==> config.mk <==
export PLATFORM = ihp-sg13g2
export DESIGN_NAME = ip_backward_sched
export DESIGN_NICKNAME = d
export VERILOG_FILES = /design/src/rtl/ip_sched_pkg.sv /design/src/rtl/ip_result_fifo.sv /design/src/rtl/ip_backward_sched.sv
export SDC_FILE = /design/constraint.sdc
export NUM_CORES = 1
export LEC_CHECK = 0
export ABC_AREA = 1
export BUFFER_PORTS_ARGS = -buffer_cell sg13g2_buf_2
export CORE_MARGIN = 20
export CORE_UTILIZATION = 40
export DETAILED_ROUTE_END_ITERATION = 10
export PLACE_DENSITY = 0.71
export SYNTH_ARGS = -nofsm -noshare
export SYNTH_HDL_FRONTEND = slang
export SYNTH_SLANG_ARGS = --single-unit
==> constraint.sdc <==
create_clock -name clk -period 1.4 [get_ports clk]
set_input_delay 0.28 -clock clk [delete_from_list [all_inputs] [get_ports clk]]
set_output_delay 0.28 -clock clk [all_outputs]
set_load 0.05 [all_outputs]
==> src/rtl/ip_sched_pkg.sv <==
// Shared types and constants for the ip_backward layer-pass scheduler.
package ip_sched_pkg;

  typedef enum logic [1:0] {IDLE, ISSUE, DRAIN, DONE} state_t;

  typedef logic [31:0] ip_word_t;

  localparam int MULT_DELAY = 5;
  localparam int ADD_DELAY  = 7;

  // Multiplier stage, one adder per tree level plus the bias add, and an output register.
  function automatic int default_pipe_lat(input int width, input int mult_delay,
                                          input int add_delay);
    return mult_delay + add_delay * ($clog2(width) + 1) + 1;
  endfunction

endpackage

==> src/rtl/ip_result_fifo.sv <==
// Result FIFO: holds {row index, datapath result} until the consumer takes it.
module ip_result_fifo #(
  parameter int  DEPTH = 8,
  parameter int  DW    = 40,
  localparam int PW    = $clog2(DEPTH),
  localparam int CW    = PW + 1
) (
  input  logic          clk,
  input  logic          reset,
  input  logic          push,
  input  logic [DW-1:0] push_data,
  input  logic          pop,
  output logic [DW-1:0] head,
  output logic          not_empty,
  output logic [CW-1:0] count
);

  logic [DW-1:0] mem [DEPTH];
  logic [PW-1:0] wr_ptr, rd_ptr;
  logic          do_push, do_pop;

  assign not_empty = (count != '0);
  assign do_pop    = pop && not_empty;
  // A full FIFO may still take a push when the head leaves in the same cycle.
  assign do_push   = push && ((count != CW'(DEPTH)) || do_pop);
  assign head      = not_empty ? mem[rd_ptr] : '0;

  always_ff @(posedge clk) begin
    if (do_push) mem[wr_ptr] <= push_data;
  end

  always_ff @(posedge clk) begin
    if (reset) begin
      wr_ptr <= '0;
      rd_ptr <= '0;
      count  <= '0;
    end else begin
      if (do_push) wr_ptr <= wr_ptr + 1'b1;
      if (do_pop)  rd_ptr <= rd_ptr + 1'b1;
      count <= count + CW'(do_push) - CW'(do_pop);
    end
  end

  always_ff @(posedge clk) begin
    if (!reset) assert (!(push && !do_push));
  end

endmodule

==> src/rtl/ip_backward_sched.sv <==
// Sequences one fully-connected layer pass through the fixed-latency ip_backward datapath,
// with credit-based issue so every in-flight result has a guaranteed FIFO slot.
module ip_backward_sched
  import ip_sched_pkg::*;
#(
  parameter int  WIDTH      = 8,
  parameter int  PIPE_LAT   = default_pipe_lat(WIDTH, MULT_DELAY, ADD_DELAY),
  parameter int  FIFO_DEPTH = 8,
  parameter int  MAX_OUT    = 256,
  localparam int AW         = $clog2(MAX_OUT)
) (
  input  logic                      clk,
  input  logic                      reset,
  input  logic                      start,
  input  logic [AW:0]               num_out,
  input  ip_word_t [WIDTH-1:0]      in_vec,
  output logic                      busy,
  output logic                      done,
  output logic                      w_rd_en,
  output logic [AW-1:0]             w_rd_addr,
  input  ip_word_t [WIDTH-1:0]      w_rd_data,
  output logic                      b_rd_en,
  output logic [AW-1:0]             b_rd_addr,
  input  ip_word_t                  b_rd_data,
  output logic                      dp_valid,
  output ip_word_t [WIDTH-1:0]      dp_in_data,
  output ip_word_t [WIDTH-1:0]      dp_weights,
  output ip_word_t                  dp_bias,
  output logic [7:0]                dp_in_id,
  input  ip_word_t                  dp_out_data,
  output logic                      res_valid,
  input  logic                      res_ready,
  output ip_word_t                  res_data,
  output logic [AW-1:0]             res_idx
);

  localparam int STAGES = PIPE_LAT + 1;
  localparam int CW     = $clog2(FIFO_DEPTH) + 1;

  state_t               state, state_nxt;
  logic [AW:0]          n_out, rd_cnt;
  ip_word_t [WIDTH-1:0] in_lat;
  logic [CW-1:0]        inflight, fifo_count;
  logic                 accept, rd, wr, pop, credit_ok, drain_empty;

  // Stage k of the delay line holds the read issued k cycles ago.
  logic [STAGES:1]           vld_q;
  logic [STAGES:1][AW-1:0]   idx_q;
  logic [STAGES:0]           vld_pipe;
  logic [STAGES:0][AW-1:0]   idx_pipe;

  assign vld_pipe = {vld_q, rd};
  assign idx_pipe = {idx_q, rd_cnt[AW-1:0]};
  assign wr       = vld_pipe[STAGES];
  assign pop      = res_valid && res_ready;

  assign credit_ok = ({1'b0, inflight} + {1'b0, fifo_count}) < (CW + 1)'(FIFO_DEPTH);
  // Leave DRAIN in the cycle the last entry is popped so done lands one cycle later.
  assign drain_empty = (inflight == '0) &&
                       ((fifo_count == '0) || ((fifo_count == CW'(1)) && pop));

  always_comb begin
    state_nxt = state;
    accept    = 1'b0;
    rd        = 1'b0;
    case (state)
      IDLE: begin
        if (start && (num_out != '0)) begin
          accept    = 1'b1;
          state_nxt = ISSUE;
        end
      end
      ISSUE: begin
        rd = credit_ok;
        if (credit_ok && (rd_cnt == n_out - 1'b1)) state_nxt = DRAIN;
      end
      DRAIN:   if (drain_empty) state_nxt = DONE;
      DONE:    state_nxt = IDLE;
      default: state_nxt = IDLE;
    endcase
  end

  always_ff @(posedge clk) begin
    if (reset) begin
      state    <= IDLE;
      n_out    <= '0;
      rd_cnt   <= '0;
      in_lat   <= '0;
      inflight <= '0;
      vld_q    <= '0;
      idx_q    <= '0;
    end else begin
      state <= state_nxt;
      if (accept) begin
        n_out  <= num_out;
        in_lat <= in_vec;
        rd_cnt <= '0;
      end else if (rd) begin
        rd_cnt <= rd_cnt + 1'b1;
      end
      inflight <= inflight + CW'(rd) - CW'(wr);
      vld_q    <= vld_pipe[STAGES-1:0];
      idx_q    <= idx_pipe[STAGES-1:0];
    end
  end

  assign busy       = (state != IDLE);
  assign done       = (state == DONE);
  assign w_rd_en    = rd;
  assign w_rd_addr  = rd_cnt[AW-1:0];
  assign b_rd_en    = rd;
  assign b_rd_addr  = rd_cnt[AW-1:0];
  assign dp_valid   = vld_q[1];
  assign dp_in_id   = 8'(idx_q[1]);
  assign dp_in_data = in_lat;
  assign dp_weights = w_rd_data;
  assign dp_bias    = b_rd_data;

  ip_result_fifo #(
    .DEPTH (FIFO_DEPTH),
    .DW    (AW + 32)
  ) u_fifo (
    .clk       (clk),
    .reset     (reset),
    .push      (wr),
    .push_data ({idx_q[STAGES], dp_out_data}),
    .pop       (pop),
    .head      ({res_idx, res_data}),
    .not_empty (res_valid),
    .count     (fifo_count)
  );

endmodule

### Word level (Yosys, flattened, before mapping)

Memory sizes are Yosys's and may differ from the RTL's. A register that Yosys moved wholly into a read port is not among the register bits.
Cells that the tools add are included.

* register bits after elaboration: 605
* bits in writable memories: 320
* input bits: 589
* word-level logic and storage cells: 100
* memories: 1

Memory list
* u_fifo.mem: depth 8, width 40, read ports 1, clocked after memory_dff 1, wr ports 1, RTL line ip_result_fifo.sv:18 `logic [DW-1:0] mem [DEPTH];`

* add/sub/neg operators: 9
* magnitude comparators: 1
* eq/ne operators: 9
* mux-type cells: 12
* reductions and logical operators: 17

Operator list (number)
* 2-to-1 mux 40 bit: 1
* adder 9 x 1 -> 9 bit, second input constant: 1
* equality test 9 bit: 1
* nonzero test 9 bit: 1
* subtractor 9 x 1 -> 9 bit, second input constant: 1
* adder 4 x 1 -> 4 bit: 2
* zero test 4 bit: 2
* case mux 2 bit (4 select lines): 1
* subtractor 4 x 1 -> 4 bit: 2
* logical AND 1 bit: 7
* adder 3 x 1 -> 3 bit, second input constant: 2
* 2-to-1 mux 2 bit: 3
* 2-to-1 mux 3 bit: 2
* inequality test 2 bit, second input constant: 3
* adder 4 x 4 -> 5 bit: 1
* < comparator 5 x 4 -> 1 bit, second input constant: 1
* 2-to-1 mux 1 bit: 5
* equality test 2 bit, second input constant: 2
* equality test 4 x 1 -> 1 bit, second input constant: 1
* inequality test 4 bit, second input constant: 1
* nonzero test 4 bit: 1
* AND reduction 3 bit: 1
* equality test 2 x 1 -> 1 bit, second input constant: 1
* zero test 2 bit: 1
* 3 further kinds: 4

### Longest topological paths before layout

Gate-level depths: netlist of run 1.

* word-level depth: 7
* mapped depth: 13
* gate-level depth less buffers: 12

### Cells and area by module

A second synthesis of run 1 with hierarchy kept.

* cells, all modules: 4048
* area total of the unflattened synthesis: 71837.8 µm²

By module, submodules not included
* ip_backward_sched: instances 1, cells an instance 2303, area an instance 42890.6 µm², seq. area each 29148.3 µm²
* ip_result_fifo: instances 1, cells an instance 1745, area an instance 28947.2 µm², seq. area each 16313.3 µm²

### Worst setup path after synthesis of run 1

No wires, ideal clock.

* path type: register to output
* from: register with a tool-made name
* to: output res_data[30]
* arrival time: 1.161 ns
* data required time: 1.120 ns
* path slack: -0.041 ns
* stages on the path, launching flop included: 10
* buffers on the path: 4
* path through: dfrbpq_1 buf_1 inv_1 buf_2 buf_2 buf_2 o21ai_1 o21ai_1 o21ai_1 a21oi_1

RTL lines
* end, declared: RTL line ip_backward_sched.sv:33 `output ip_word_t res_data,`

==> results of run 1 <==
## tightest hold or removal path: stages
cell and delay (ps):
buf_2 60, o21ai_1 80, a21oi_1 30
## cell usage after synthesis (all sizes together), types with 2 or more instances
cell	n
nor3	19
inv	416
nand4	4
a22oi	41
nand2b	44
xor2	4
o21ai	716
nand3	15
a21oi	439
dfrbpq	928
nand2	333
buf	591
and3	2
nor2b	309
nor2	123
xnor2	13
mux2	40
and2	2
## state kept, by name (all words and copies together) (netlist names), 4 cells and up, named ones only
| name | count |
|---|---|
| dp_in_data | 256 |
| dp_in_id | 8 |
| n_out | 9 |
| idx_pipe | 272 |
| vld_q | 35 |
| inflight | 4 |
| u_fifo.mem | 320 |
| rd_cnt | 9 |
| u_fifo.count | 4 |
## cells by family (layout without fill, tap and decap cells)
family          count (synthesis)  count (layout)  synth area share, %
other cells                     1             929              0.01015
buf+inv                      1007            1852                9.946
xor+xnor                       17              17               0.3451
mux                            40              40                1.015
simple gates                  853             853                9.825
compound gates               1196            1196                15.28
flops                         928             928                63.58
## final cells by class
| type | instances | area (um^2) | share of cell area (%) |
|---|---|---|---|
| clock buffers | 177 | 8029 | 8.245 |
| diodes | 1 | 5.443 | 0.005590 |
| multi-input cells | 2106 | 19350 | 19.87 |
| tie cells | 928 | 6735 | 6.917 |
| repair buffers | 1259 | 15470 | 15.88 |
| flip-flops and latches | 928 | 45480 | 46.71 |
| inverters | 416 | 2306 | 2.368 |
## where the power goes
group          switching (uW)  total, uW  internal (uW)
combinational            2520       3650           1130
clock                    8500      26900          18400
sequential                275      36900          36700
## metal layers
layer   part of all wire (%)  global-route usage, %  vias to the layer above
Metal1                     -                      -                    16147
Metal2                    46                  23.64                    14339
Metal3                    46                  18.87                      886
Metal4                   3.4                 0.2065                       84
Metal5                   4.1                  1.654                        -
## path summary, 6_finish.rpt
| kind | from | end |
|---|---|---|
| worst max register to register | u_fifo.count[1] | rd_cnt[5] |
| worst min-delay path | in_vec[46] | dp_in_data[46] |
| worst max-delay path | register | res_idx[2] |
| worst min register to register | idx_pipe[222] | idx_pipe[230] |
## placed cells by master (no fill, tap or decap)
cell type      count
nor2_1           112
nand4_1            4
inv_4              3
nand2_1          312
nor2b_1          309
buf_4             44
nor4_1             1
nor3_2             5
antennanp          1
nor3_1            14
inv_8              1
nand3_1           15
a22oi_1           41
inv_1            405
dlygate4sd3_1     27
nand2b_1          44
a21oi_1          371
nand3b_1           1
xnor2_1           13
buf_1            283
inv_2              7
dfrbpq_2          11
dfrbpq_1         917
mux2_1            40
o21ai_1          716
buf_8            189
nor2_2            11
nand2_2           21
buf_2            678
tiehi            928
and3_1             2
a21oi_2           68
and2_1             2
buf_16           215
xor2_1             4
## through the flow
stage               setup WS (ps)  hold slack, ps
floorplan                   7.649           246.4
global placement           -165.0           247.2
detailed placement         -389.4           247.8
CTS                        -466.9          0.4926
global route               -562.1          0.6646
finish                     -382.9           85.31
## what timing repair did
item / in CTS / in global routing
gates resized for setup: 175 / 116
setup buffers: 13 / 35
hold buffers: 23 / 4
setup endpoints to repair: 68 / 306
pin swaps: 55 / 72
endpoints found under the hold margin: 23 / 4
==> flow_summary_export.csv, run 1 <==
group,metric,value,unit
status,status,"finished, violations left",
status,violations,"fanout limit, setup timing",
critical_path,start_kind,"register",
die,core,177200,um^2
place,placed_cells_incl_taps,5567,
die,num_io_pins,1203,
worst_hold_path,holdPathStages,3,
global_routing,antenna_found_initial,5,
place,dpl.hpwl,152800,um
place,routabilityCongestion,0.6720,
routing,finalWirelength,189400,um
routing,wl_metal3,87960,um
sta,min_period,1783,ps
finish,fillCellCount,9204,
finish,area_growth,36.17,%
critical_path,worstPathBufferInverterCount,5,
sta,setup_violations,45,
place,place_area,86410,um^2
sta,slew_headroom,89.67,%
routing,drt_iter0_markers,1828,
clock_network,numCtsBuffers,165,
die,fp.dieW,462.8,um
clock_network,clk_path_buf_depth,4,
clock_network,cts_num_sinks,928,
critical_path,critPathTopFamily,"buffers and inverters",
synth,syn_area,71510,um^2
routing,ant_nets,0,
place,port_buffers,626,
critical_path,rr_worst_depth,13,
synth,yosys.area.top_type,"dfrbpq_1",
routing,wl_metal2,87180,um
sta,drv_fanout,1,
critical_path,cp.required,1120,ps
die,rows,111,
sta,grt_setup_unrepaired,"yes",
finish,final_cell_area,97370,um^2
global_routing,grt_start_max_net_pins,17,
synth,yosysSeqAreaShare,63.58,%
clock_network,cts.clk_slew.worst_paths,20,ps
job,maxCapViolations,0,
finish,finalNetCount,6393,
sta,hold_viol_final,0,
finish,layout-drive-gt1-share,21.55,%
routing,drcViolationCount,0,
routing,avgViaCountPerCell,5.409,
sta,fin_crit_sh,127.4,%
synth,ys_seq_elements,928,
sta,slew_viol_final,0,
synth,syn-mean-instance-area,17.69,um^2
power,power.leakage,5.758,uW
critical_path,crit_top_cell,"o21ai_1",
sta,fin_tns_setup,-14100,ps
routing,wl_per_cell,32.57,um
clock_network,clock_latency,400,ps
clock_network,cts_tree,"built",
die,initial_utilization,40.35,%
die,dieArea,214200,um^2
sta,setup_ws,-382.9,ps
clock_network,root_buffer,"buf_16",
synth,syn_inst,4042,
power,vdd_drop_max,11940,uV
synth,synthFlopType,"dfrbpq_1",
routing,firstDrtPassIters,5,
sta,worstMarginPinSlew,259.0,ps
die,taps,0,
synth,yosysUniqueCellTypes,30,
routing,vias,31456,
global_routing,grt_pass1_wl,264500,um
power,power-per-cell-area,692.9,nW/um^2
critical_path,cp_max_fo,5,
critical_path,crit_slowest_cell,"o21ai_1",
global_routing,grt_use_total,11.03,%
finish,utilization,54.94,%
routing,routed-wl-metal4,6481,um
synth,ys.warnings.count,1,
critical_path,crit_arrival,1500,ps
finish,instances_no_fill,5815,
clock_network,htreeDepth,5,
global_routing,grt_pass1_vias,31826,
worst_hold_path,hp-class,"input port to register",
critical_path,path_class,"register to output pin",
power,p_total,67470,uW
sta,skew,11.36,ps
synth,synth_area_leaders,"dfrbpq_1, o21ai_1, a21oi_1, buf_1, nor2b_1",
critical_path,rrSetupSlack,-60,ps
critical_path,slowest_delay,190,ps
critical_path,cp_cell_sequence,"inv_2 > buf_8 > buf_1 > buf_1 > a21oi_2 > o21ai_1 > o21ai_1 > o21ai_1 > a21oi_2 > buf_8",
critical_path,crit_path_end_kind,"output pin",
global_routing,overflow,0,
synth,netlist.area_leader.share,63.58,%
die,die_h,462.8,um
sta,max_freq,560.9,MHz
critical_path,path_depth,10,
(Power assumes the default switching activity.)
==> inputs of run 2 (changes only) <==
CELL_PAD_IN_SITES_DETAIL_PLACEMENT = 0   (was default)
CELL_PAD_IN_SITES_GLOBAL_PLACEMENT = 1   (was default)
PLACE_DENSITY = 0.85   (was 0.71)
clock period = 2 ns   (was 1.4 ns; I/O delays follow)
==> run 2 against run 1 <==
The flow finishes with violations (fanout limit). Sequential share of layout area rose by 2.3 points. Critical path type unchanged. Clock power is 30% lower. Combinational power is 34% lower. Wire length down 3.4%. Hold slack gained 110 ps. Register-to-register slack better by 280 ps. Largest cell class unchanged. Critical endpoint is now res_data[18]. Power fell by 30%.
==> flow_summary_export.csv, run 2 (synthesis gave the netlist of run 1 again) <==
group,metric,value,unit
routing,finalWirelength,183000,um
place,routabilityCongestion,0.6541,
sta,max_freq,522.8,MHz
critical_path,start_kind,"register",
finish,fillCellCount,9610,
routing,vias,30364,
routing,drcViolationCount,0,
routing,ant_nets,0,
routing,avgViaCountPerCell,5.377,
power,pwr-share-clk,40.0,%
routing,wl_metal2,83390,um
clock_network,cts_num_sinks,928,
critical_path,rrSetupSlack,220,ps
finish,largest_reg_flops,320,
worst_hold_path,min_to,"dp_in_data[80]",
finish,utilization,52.37,%
finish,finalNetCount,6226,
global_routing,overflow,0,
critical_path,cp_cell_sequence,"inv_4 > buf_4 > buf_4 > buf_4 > a21oi_1 > o21ai_1 > o21ai_1 > o21ai_1 > a21oi_2 > buf_8",
critical_path,crit_slowest_cell,"dfrbpq_2",
global_routing,grt_use_total,10.71,%
clock_network,cts.clk_slew.worst_paths,30,ps
job,maxCapViolations,0,
power,p_comb_share,5.1,%
critical_path,rr_worst_depth,8,
sta,fin_tns_setup,0,ps
clock_network,numCtsBuffers,165,
finish,layout-drive-gt1-share,18.52,%
finish,final_cell_area,92810,um^2
critical_path,worstPathBufferInverterCount,5,
sta,setup_violations,0,
finish,layout_commonest_cell,"tiehi",
finish,area_growth,29.79,%
critical_path,crit_arrival,1510,ps
die,taps,0,
clock_network,root_buffer,"buf_16",
die,num_io_pins,1203,
clock_network,clock_latency,400,ps
routing,routed-wl-metal4,4306,um
power,power-per-cell-area,506.8,nW/um^2
power,internal_power,39190,uW
sta,timing.hold.ws,196.2,ps
sta,slew_headroom,83.95,%
sta,grt_setup_unrepaired,"yes",
die,die_h,462.8,um
status,status,"finished, violations left",
critical_path,reg2reg_from,"state[0]",
routing,firstDrtPassIters,4,
sta,min_period,1913,ps
power,vdd_drop_max,8842,uV
status,violations,"fanout limit",
routing,wl_metal3,87070,um
critical_path,critPathTopFamily,"buffers and inverters",
die,initial_utilization,40.35,%
critical_path,slowest_delay,200,ps
critical_path,path_depth,10,
clock_network,cts_tree,"built",
power,switching_power,7848,uW
clock_network,cts_hold_buffers,0,
routing,wl_per_cell,32.40,um
sta,hold_viol_final,0,
critical_path,cp.required,1600,ps
place,dpl.hpwl,149300,um
die,core,177200,um^2
finish,antenna_cells,0,
place,place_area,83260,um^2
routing,drt_iter0_markers,1590,
global_routing,antenna_found_initial,1,
power,p_total,47040,uW
sta,worstMarginPinSlew,402.3,ps
sta,slew_viol_final,0,
clock_network,htreeDepth,5,
die,dieArea,214200,um^2
global_routing,grt_pass1_wl,256400,um
finish,mostFrequentLayoutCells,"tiehi, dfrbpq_1, o21ai_1",
global_routing,grt_start_max_net_pins,17,
power,p_seq_share,54.9,%
critical_path,regToRegEndpoint,"n_out[7]",
global_routing,grt_pass1_vias,31364,
sta,fin_crit_sh,95.64,%
place,port_buffers,626,
worst_hold_path,hp-class,"input port to register",
critical_path,cp_max_fo,8,
critical_path,path_class,"register to output pin",
worst_hold_path,holdPathStages,3,
clock_network,clk_path_buf_depth,4,
die,fp.dieW,462.8,um
power,p_sw_share,16.68,%
sta,drv_fanout,1,
die,rows,111,
sta,skew,8.269,ps
worst_hold_path,min-delay-start,"in_vec[80]",
finish,top_register,"u_fifo.mem",
critical_path,crit_path_end_kind,"output pin",
power,power.leakage,5.915,uW
-- run 2: cell types whose count changed in the layout (fill, tap and decap cells not counted), moves of 7 or more --
cell and delta:
a21oi_1 +15, nand2_2 -12, buf_16 -29, buf_8 -104, buf_4 -12, dlygate4sd3_1 -27
nand2_1 +12, buf_2 -21, dfrbpq_2 -7, buf_1 +26, dfrbpq_1 +7, a21oi_2 -15
-- run 2: power groups by stage --
stage               Sequential (uW)  Clock (uW)  Combinational (uW)
global placement              26000           0                2350
global route                  25800       19700                2610
CTS                           25800       19000                2380
finish                        25800       18800                2410
floorplan                     26600           0                1390
detailed placement            26000           0                2370
-- run 2: what timing repair did --
item / in CTS / in global routing
setup endpoints to repair: 48 / 42
setup buffers: 2 / 6
gates resized for setup: 138 / 99
pin swaps: 7 / 43
-- run 2: worst max-delay path by stage --
stage,to,slack [ps],startpoint
finish,res_data[18],90,register
global placement,n_out[7],-160,state[0]
CTS,res_data[18],-9,register
global route,res_data[2],-80,register
floorplan,res_data[30],440,register
detailed placement,n_out[7],-150,state[0]
-- run 2: cell type report --
class	count	area (um^2)	share of cell area, %
Sequential cell	928	45470	48.99
Multi-Input combinational cell	2106	19210	20.70
Timing Repair Buffer	1092	11080	11.94
Clock buffer	177	8029	8.650
Tie cell	928	6735	7.257
Inverter	416	2290	2.467
-- run 2: stage by stage --
step | setup WS (ps) | instances
floorplan | 438.8 | 4969
global placement | -159.0 | 5459
detailed placement | -148.1 | 5462
CTS | -8.575 | 5641
global route | -78.25 | 5647
finish | 87.23 | 5647
-- run 2: per-layer routing --
metal | vias up | GRT usage, % | share of wire [%]
Metal1 | 15800 | - | -
Metal2 | 13814 | 22.17 | 46
Metal3 | 662 | 18.74 | 48
Metal4 | 88 | 0.2663 | 2.4
Metal5 | - | 1.749 | 4.5
-- run 2: worst reg2reg max path, stage by stage, from the launching register on --
cell	delay (ps)
dfrbpq_1	200
nor2_1	330
nand3_1	170
buf_4	120
buf_8	100
buf_8	100
buf_1	170
o21ai_1	370
a21oi_1	80
==> inputs of run 3 (changes only) <==
clock period = 2.4 ns   (was 2 ns; I/O delays follow)
==> run 3 against run 2 <==
The flow still finishes with violations (fanout limit). First-iteration DRC count fell by 4.7%. Via count decreased by 0.80%. Combinational power decreased by 19%. Hold slack improved by 58 ps. Power decreased by 17%. Largest cell class unchanged.
==> flow_summary_export.csv, run 3 (synthesis gave the netlist of run 1 again) <==
group,metric,value,unit
finish,seqCellArea,45460,um^2
sta,min_period,2229,ps
finish,finalNetCount,6195,
routing,drcViolationCount,0,
place,place_area,82590,um^2
power,power.leakage,5.978,uW
sta,timing.hold.ws,254.1,ps
finish,top_register,"u_fifo.mem",
critical_path,cp_max_fo,8,
clock_network,cts_num_sinks,928,
critical_path,slowest_delay,280,ps
place,post-place-ws,293.6,ps
routing,wl_metal3,85980,um
sta,setup_violations,0,
clock_network,root_buffer,"buf_16",
sta,hold_viol_final,0,
critical_path,crit_arrival,1750,ps
critical_path,crit_top_cell,"buf_4",
critical_path,critPathTopFamily,"buffers and inverters",
routing,routed-wl-metal4,4032,um
finish,layout_commonest_cell,"tiehi",
sta,grt_setup_unrepaired,"no",
routing,wl_per_cell,32.37,um
critical_path,critPathLaunch,"u_fifo.count[1]",
critical_path,worstPathBufferInverterCount,4,
die,die_h,462.8,um
die,initial_utilization,40.35,%
critical_path,regToRegEndpoint,"u_fifo.mem[2][31]",
finish,antenna_cells,0,
global_routing,grt_use_total,10.64,%
place,routabilityCongestion,0.6583,
clock_network,cts_tree,"built",
finish,multi_input_area,18930,um^2
die,taps,0,
critical_path,endpoint,"res_data[14]",
global_routing,grt_pass1_vias,31195,
global_routing,antenna_found_initial,0,
global_routing,grt_pass1_wl,254500,um
finish,area_growth,26.82,%
sta,fin_crit_sh,92.89,%
sta,slew_viol_final,0,
critical_path,path_class,"register to output pin",
die,num_io_pins,1203,
global_routing,overflow,0,
finish,layout-drive-gt1-share,16.31,%
routing,ant_nets,0,
routing,wl_metal2,83670,um
place,dpl.hpwl,148700,um
clock_network,htreeDepth,5,
routing,vias,30122,
job,maxCapViolations,0,
finish,fillCellCount,9757,
critical_path,path_depth,8,
critical_path,cp.required,1920,ps
routing,finalWirelength,181800,um
routing,firstDrtPassIters,5,
clock_network,clock_latency,410,ps
power,power-per-cell-area,431.7,nW/um^2
finish,largest_reg_flops,320,
routing,avgViaCountPerCell,5.364,
place,port_buffers,626,
clock_network,clk_path_buf_depth,4,
finish,mostFrequentLayoutCells,"tiehi, dfrbpq_1, o21ai_1",
sta,max_freq,448.5,MHz
sta,skew,10.05,ps
clock_network,numCtsBuffers,165,
clock_network,cts.clk_slew.worst_paths,20,ps
critical_path,rrSetupSlack,530,ps
critical_path,reg2reg_from,"u_fifo.count[1]",
sta,setup_ws,170.6,ps
die,fp.dieW,462.8,um
routing,drt_iter0_markers,1516,
critical_path,rr_worst_depth,9,
sta,slew_headroom,74.59,%
clock_network,cts_hold_buffers,0,
critical_path,cp_cell_sequence,"nor2_2 > nand3_1 > buf_4 > buf_4 > buf_1 > o21ai_1 > a21oi_1 > buf_2",
die,dieArea,214200,um^2
die,rows,111,
finish,utilization,51.17,%
sta,drv_fanout,1,
global_routing,grt_start_max_net_pins,17,
status,violations,"fanout limit",
critical_path,crit_path_end_kind,"output pin",
status,status,"finished, violations left",
sta,fin_tns_setup,0,ps
critical_path,crit_slowest_cell,"dfrbpq_1",
critical_path,start_kind,"register",
finish,final_cell_area,90690,um^2
worst_hold_path,hp-class,"register to register",
sta,worstMarginPinSlew,637.1,ps
die,core,177200,um^2
power,vdd_drop_max,13330,uV
## run 3: cell types whose count changed in the layout (fill, tap and decap cells not counted), sizes merged
cell  before   now
buf     1269  1238
## run 3: area by class of cell
class,count,share of cell area (%)
Sequential cell,928,50.13
Multi-Input combinational cell,2106,20.87
Tie cell,928,7.427
Timing Repair Buffer,1061,10.21
Clock buffer,177,8.853
Inverter,416,2.509
## run 3: report_power, final
| group | switching [uW] | internal (uW) | total [uW] |
|---|---|---|---|
| combinational | 1440 | 514 | 1960 |
| sequential | 147 | 21400 | 21500 |
| clock | 4940 | 10700 | 15700 |
| total | 6530 | 32600 | 39200 |
## run 3: per-stage QoR
| step | power, uW | cells |
|---|---|---|
| after floorplan | 23320 | 4969 |
| after global placement | 23580 | 5435 |
| after detailed placement | 23610 | 5437 |
| after CTS | 39250 | 5614 |
| after global routing | 40030 | 5616 |
| final | 39150 | 5616 |
## run 3: repair_timing
action | in CTS | in global routing
gates resized for setup | 5 | 16
setup endpoints to repair | 13 | 28
setup buffers | 0 | 2
## run 3: how the worst min path moves through the flow
| stage | from | end | slack, ps | cells past startpoint |
|---|---|---|---|---|
| floorplan | idx_pipe[92] | idx_pipe[100] | 250 | 1 |
| finish | idx_pipe[271] | idx_pipe[279] | 250 | 1 |
| global placement | idx_pipe[75] | idx_pipe[83] | 250 | 1 |
| CTS | in_vec[242] | dp_in_data[242] | 170 | 3 |
| detailed placement | idx_pipe[261] | idx_pipe[269] | 250 | 1 |
| global route | in_vec[195] | dp_in_data[195] | 170 | 3 |
## run 3: routing by layer
metal / part of all wire (%) / GRT usage, % / vias up
Metal4: 2.2 / 0.2200 / 86
Metal5: 4.5 / 1.749 / -
Metal2: 46 / 22.25 / 13702
Metal3: 47 / 18.47 / 601
Metal1: - / - / 15733
